===== config.mk =====
export PLATFORM = asap7
export DESIGN_NAME = dot_product_row_scheduler
export DESIGN_NICKNAME = d
export VERILOG_FILES = /design/src/rtl/dot_product_row_scheduler.sv
export SDC_FILE = /design/constraint.sdc
export NUM_CORES = 1
export LEC_CHECK = 0
export BUFFER_PORTS_ARGS = -buffer_cell BUFx3_ASAP7_75t_R
export CORE_AREA = 1 1 38 38.2
export CORNER = TC
export CTS_CLUSTER_SIZE = 24
export DETAILED_ROUTE_END_ITERATION = 7
export DIE_AREA = 0 0 39 39.2
export GPL_TIMING_DRIVEN = 0
export PLACE_DENSITY = 0.56
export SYNTH_ARGS = -nofsm -noshare
export SYNTH_HDL_FRONTEND = slang
export SYNTH_SLANG_ARGS = --single-unit

===== constraint.sdc =====
# times in ps, capacitances in fF
create_clock -name clk -period 376 [get_ports clk]
set_clock_uncertainty 10 [all_clocks]
set_input_delay 75.2 -clock clk [delete_from_list [all_inputs] [get_ports clk]]
set_output_delay 75.2 -clock clk [all_outputs]
set_load 1 [all_outputs]

===== src/rtl/dot_product_row_scheduler.sv =====
// Streams NROWS matrix rows plus the vector through the dot-product unit in zero-padded NI-lane beats, one result per row.
// Beat period is 4 cycles plus I_am_ready wait; rows stall on a finish rising edge. ROW_TIMEOUT_EN adds a WAIT_FIN timeout.
module dot_product_row_scheduler #(
    parameter int NOE    = 10,
    parameter int NI     = 8,
    parameter int NROWS  = 4,
    parameter int ADDR_W = 8
`ifdef ROW_TIMEOUT_EN
    ,
    parameter int TIMEOUT = 255
`endif
) (
    input  logic                clk,
    input  logic                reset,
    input  logic                start,
    output logic                busy,
    output logic                done,
    output logic                mat_rd_en,
    output logic [ADDR_W-1:0]   mat_rd_addr,
    input  logic [32*NI-1:0]    mat_rd_data,
    output logic [ADDR_W-1:0]   vec_rd_addr,
    input  logic [32*NI-1:0]    vec_rd_data,
    output logic [32*NI-1:0]    first_row_input,
    output logic [32*NI-1:0]    second_row_input,
    output logic                outsider_read_now,
    output logic [31:0]         no_of_multiples,
    input  logic                I_am_ready,
    input  logic                finish,
    input  logic [31:0]         dot_product_output,
    output logic [31:0]         result_data,
    output logic [ADDR_W-1:0]   result_row,
    output logic                result_valid
`ifdef ROW_TIMEOUT_EN
    ,
    output logic                timeout_err
`endif
);

    localparam int B = (NOE + NI - 1) / NI;
    localparam logic [ADDR_W-1:0] B_LAST   = ADDR_W'(B - 1);
    localparam logic [ADDR_W-1:0] ROW_LAST = ADDR_W'(NROWS - 1);

    typedef enum logic [2:0] {
        S_IDLE,
        S_FETCH,
        S_LOAD,
        S_ISSUE,
        S_WAIT_RDY,
        S_WAIT_FIN,
        S_DONE
    } state_t;

    state_t             state, state_nxt;
    logic [ADDR_W-1:0]  row, beat;
    logic               finish_q;
    logic               fin_edge;
    logic               tmo_hit;
    logic               row_end;
    logic [32*NI-1:0]   mat_masked, vec_masked;

    assign fin_edge        = finish & ~finish_q;
    assign row_end         = (state == S_WAIT_FIN) && (fin_edge || tmo_hit);
    assign no_of_multiples = 32'(B);
    assign mat_rd_addr     = ADDR_W'(int'(row) * B + int'(beat));
    assign vec_rd_addr     = beat;

    // Lanes past the end of the row read as zero so the pad contributes nothing to the sum.
    always_comb begin
        mat_masked = '0;
        vec_masked = '0;
        for (int k = 0; k < NI; k++) begin
            if (int'(beat) * NI + k < NOE) begin
                mat_masked[32*(NI-k)-1 -: 32] = mat_rd_data[32*(NI-k)-1 -: 32];
                vec_masked[32*(NI-k)-1 -: 32] = vec_rd_data[32*(NI-k)-1 -: 32];
            end
        end
    end

    always_ff @(posedge clk or negedge reset) begin
        if (!reset) begin
            state <= S_IDLE;
        end else begin
            state <= state_nxt;
        end
    end

    always_comb begin
        state_nxt         = state;
        busy              = 1'b1;
        done              = 1'b0;
        mat_rd_en         = 1'b0;
        outsider_read_now = 1'b0;
        case (state)
            S_IDLE: begin
                busy = 1'b0;
                if (start) state_nxt = S_FETCH;
            end
            S_FETCH: begin
                mat_rd_en = 1'b1;
                state_nxt = S_LOAD;
            end
            S_LOAD:  state_nxt = S_ISSUE;
            S_ISSUE: begin
                outsider_read_now = 1'b1;
                state_nxt         = S_WAIT_RDY;
            end
            S_WAIT_RDY: begin
                if (I_am_ready) state_nxt = (beat == B_LAST) ? S_WAIT_FIN : S_FETCH;
            end
            S_WAIT_FIN: begin
                if (row_end) state_nxt = (row == ROW_LAST) ? S_DONE : S_FETCH;
            end
            S_DONE: begin
                busy      = 1'b0;
                done      = 1'b1;
                state_nxt = S_IDLE;
            end
            default: state_nxt = S_IDLE;
        endcase
    end

    always_ff @(posedge clk or negedge reset) begin
        if (!reset) begin
            row              <= '0;
            beat             <= '0;
            finish_q         <= 1'b0;
            first_row_input  <= '0;
            second_row_input <= '0;
            result_data      <= '0;
            result_row       <= '0;
            result_valid     <= 1'b0;
        end else begin
            // Edge detector runs in every state so a level held across rows never looks like a new edge.
            finish_q     <= finish;
            result_valid <= 1'b0;
            case (state)
                S_IDLE: begin
                    if (start) begin
                        row  <= '0;
                        beat <= '0;
                    end
                end
                S_LOAD: begin
                    first_row_input  <= mat_masked;
                    second_row_input <= vec_masked;
                end
                S_WAIT_RDY: begin
                    if (I_am_ready && beat != B_LAST) beat <= beat + ADDR_W'(1);
                end
                S_WAIT_FIN: begin
                    if (row_end) begin
                        result_data  <= fin_edge ? dot_product_output : 32'hFFFF_FFFF;
                        result_row   <= row;
                        result_valid <= 1'b1;
                        if (row != ROW_LAST) begin
                            row  <= row + ADDR_W'(1);
                            beat <= '0;
                        end
                    end
                end
                default: ;
            endcase
        end
    end

`ifdef ROW_TIMEOUT_EN
    localparam int TMO_W = $clog2(TIMEOUT + 1);
    logic [TMO_W-1:0] tmo_cnt;

    assign tmo_hit = (state == S_WAIT_FIN) && !fin_edge && (tmo_cnt == TMO_W'(TIMEOUT - 1));

    always_ff @(posedge clk or negedge reset) begin
        if (!reset) begin
            tmo_cnt     <= '0;
            timeout_err <= 1'b0;
        end else begin
            if (state != S_WAIT_FIN || row_end) tmo_cnt <= '0;
            else                                tmo_cnt <= tmo_cnt + TMO_W'(1);
            if (tmo_hit) timeout_err <= 1'b1;
        end
    end
`else
    assign tmo_hit = 1'b0;
`endif

endmodule


==> impl_metrics.csv <==
group,metric,value,unit
cts,numCtsBuffers,36,
logic_synthesis,synth_top_cell_area_share,0.635,
setup_path,crit_buf_inv,2,
setup_path,endpoint_kind,"output port",
logic_synthesis,synth-main-ff-cell,"DFFASRHQNx1",
finish,antenna_cells,0,
setup_path,cp.arrival,396,ps
grt,top_usage_layer,"M2",
logic_synthesis,yosys.cell_types.count,39,
grt,grt_start_max_net_pins,116,
floorplanning,core,0.00137,mm2
finish,fill_cells,6673,
setup_path,cp_max_fo,2,
logic_synthesis,synth_area_leader_cell,"DFFASRHQNx1",
detailed_routing,num_vias,34500,
cts,clock_sinks,573,
logic_synthesis,yosys.area_share.adder,0.00252,
logic_synthesis,synth_area_leaders,"DFFASRHQNx1 64%, AO32x1 13%, INVx1 7.3%",
grt,grt_overflow,0,
sta,fin_crit_sh,1.28,
sta,finalWorstSetupSlack,-105,ps
placed_design,dp_hpwl,10900,um
grt,grt_pass1_wl,19600,um
setup_path,setup.worst_path.class,"reg -> out",
hold_path,holdCritStartpoint,"vec_rd_data[246]",
pwr,peakVddDrop,5.92,mV
setup_path,r2r-start,"vec_rd_addr[6]",
detailed_routing,routed_wl,14300,um
logic_synthesis,synth-compound-area-share,0.207,
placed_design,portBuffers,1121,
logic_synthesis,yosys.area_share.simple,0.0304,
logic_synthesis,ys_seq_elements,573,
cts,clk_pin_slew_worst_paths,18,ps
setup_path,cp.required,291,ps
logic_synthesis,ys_seq_area_frac,0.635,
sta,finalHoldViolations,0,
grt,grt_use_m2,0.224,
sta,tightest_slew,317,ps
setup_path,reg2reg_to,"first_row_input[110]",
hold_path,holdPathEnd,"second_row_input[246]",
logic_synthesis,synth_common_cells,"573 x DFFASRHQNx1, 573 x INVx1, 386 x AO32x1, 203 x BUFx2, 129 x AO22x1",
detailed_routing,via_per_inst,6.56,
pwr,power.density,15900,mW/mm2
hold_path,hp-class,"in -> reg",
detailed_routing,first_pass_iters,4,
floorplanning,die_y,39.2,um
logic_synthesis,synthXorXnorAreaFrac,0.00516,
cts,root_buffer,"BUFx8",
sta,finalCriticalPeriod,481,ps
grt,gr-usage-m3,0.200,
sta,rsz0062_at_grt,"true",
setup_path,path_common_cell,"MAJx2",
finish,area_growth,66.9,%
setup_path,startpoint_type,"register",
finish,final_cells,5261,
cts,htreeDepth,2,
cts,clk_latency,100,ps
cts,clk_path_buf_depth,3,
hold_path,hold_depth,3,
setup_path,critPathTopFamily,"adder cells",
floorplanning,row_count,137,
finish,layout.nets,5443,
setup_path,reg2regPathDepth,6,
logic_synthesis,yosysWarnings,1,
job,drv_cap,0,
finish,regArea,217,um2
sta,max_freq,2080,MHz
sta,setup_viol,77,
grt,grt_use_total,0.106,
logic_synthesis,synthCells,2085,
detailed_routing,drt-initial-drc-count,760,
setup_path,critPathSlowestCell,"DFFASRHQNx1",
floorplanning,num_io_pins,1154,
setup_path,reg2reg_slack,13,ps
detailed_routing,drc_errors,0,
finish,drive_gt1_frac,0.516,
floorplanning,dieArea,0.00153,mm2
floorplanning,start_util,0.250,
placed_design,dp.cells,4157,
setup_path,crit_chain,"BUFx6f, NOR2x2, FAx1, MAJx2, MAJx2, MAJx2, MAJx2, XNOR2x2, BUFx3",
sta,slew_violations,0,
run_status,outcome,"finished with violations",
run_status,violations,"setup timing",
grt,grt_pass1_vias,30300,
logic_synthesis,syn_area,342,um2
placed_design,gp_congestion,0.589,
sta,relSlewSlack,0.00827,
sta,tns,-1685,ps
pwr,total_power,9080,uW
setup_path,max_stage_delay,65,ps
cts,cts_tree,"done",
logic_synthesis,async_reset_ff_frac,1.00,
detailed_routing,wire_per_inst,2.71,um
detailed_routing,drtAntennaViolNets,0,
finish,post-route-util,0.418,
logic_synthesis,syn_avg_cell_area,0.164,um2
floorplanning,fp.dieW,39,um
logic_synthesis,synth_comb_area_leader,"compound AO/OA/AOI/OAI gates",
grt,m4_usage,0.0610,
finish,multiInputGateArea,83.9,um2
pwr,leakage,0.417,uW
## through the flow
| step | setup WS, ps | hold slack, ps | instance area, um2 |
|---|---|---|---|
| finish | -105 | 8.99 | 570 |
| global route | -122 | -0.256 | 570 |
| CTS | -123 | -22.8 | 557 |
| detailed placement | -27.0 | 58.3 | 479 |
| global placement | -572 | 57.9 | 476 |
| floorplan | 1.53 | 44.0 | 368 |
## kinds of logic after synthesis
kind of cell | Yosys count
other | 2
AOI/OAI and AO/OA | 596
xor gates and xnor gates | 11
adders and majority gates | 6
DFF | 573
and+or+nand+nor | 112
buffers and inverters | 785
## how the worst max path moves through the flow
stage,start,endpoint,slack [ps],cells past startpoint
floorplan,row[0],mat_rd_addr[7],2,8
global placement,reset,first_row_input[115],-572,1
detailed placement,row[0],mat_rd_addr[7],-27,9
CTS,vec_rd_addr[1],mat_rd_addr[7],-123,9
global route,vec_rd_addr[1],mat_rd_addr[7],-122,9
finish,vec_rd_addr[1],mat_rd_addr[7],-105,9
## worst reg2reg max path, stage delays in order, from the launching register on
cell and delay [ps]:
DFFASRHQNx1 84, AND4x1 44, AND2x2 24, AND2x2 40, BUFx3 47, BUFx2 52, AO32x1 37
## sequential cells by signal, summed over array words and instances (netlist names)
| name | count |
|---|---|
| vec_rd_addr | 8 |
| first_row_input | 256 |
| result_row | 8 |
| result_data | 32 |
| state | 3 |
| second_row_input | 256 |
| finish_q | 1 |
| row | 8 |
| result_valid | 1 |
## routing by layer
| metal | up-vias | part of all wire | routed length (um) |
|---|---|---|---|
| M5 | 6 | 0.068 | 977 |
| M1 | 12100 | - | - |
| M2 | 18700 | 0.32 | 4570 |
| M4 | 797 | 0.16 | 2270 |
| M3 | 2938 | 0.45 | 6430 |
| M7 | - | 0 | 0 |
| M6 | 6 | 0.00084 | 12 |
## power breakdown
group / total (uW) / internal [uW] / switching (uW)
Combinational: 4610 / 2290 / 2320
Clock: 1440 / 738 / 699
Sequential: 3040 / 2820 / 222
## what timing repair did
item	4_1_cts	5_1_grt
pin swaps	3	4
endpoints found under the hold margin	612	125
setup endpoints to repair	16	64
setup buffers	12	0
hold buffers	847	181
## placed cells by master (no fill, tap or decap), types with 31 or more instances in the layout
cell type    netlist  routed
AO21x1            39      39
TIEHIx1            1     574
BUFx2            203    1228
TIELOx1            1      31
INVx1            573     572
AND2x2            43      43
AO22x1           129     129
DFFASRHQNx1      573     573
BUFx3              3    1135
AO32x1           386     386
BUFx16f            0      32
## final cells by class
cell class | instances | share of cell area
multi-input combinational | 725 | 0.147
timing repair buffer | 2167 | 0.310
buffer | 211 | 0.0281
clock buffer | 47 | 0.0224
clock inverter | 16 | 0.00348
tap | 343 | 0.0175
sequential | 573 | 0.381
inverter | 574 | 0.0441
tie | 605 | 0.0464
(Power assumes the default switching activity.)
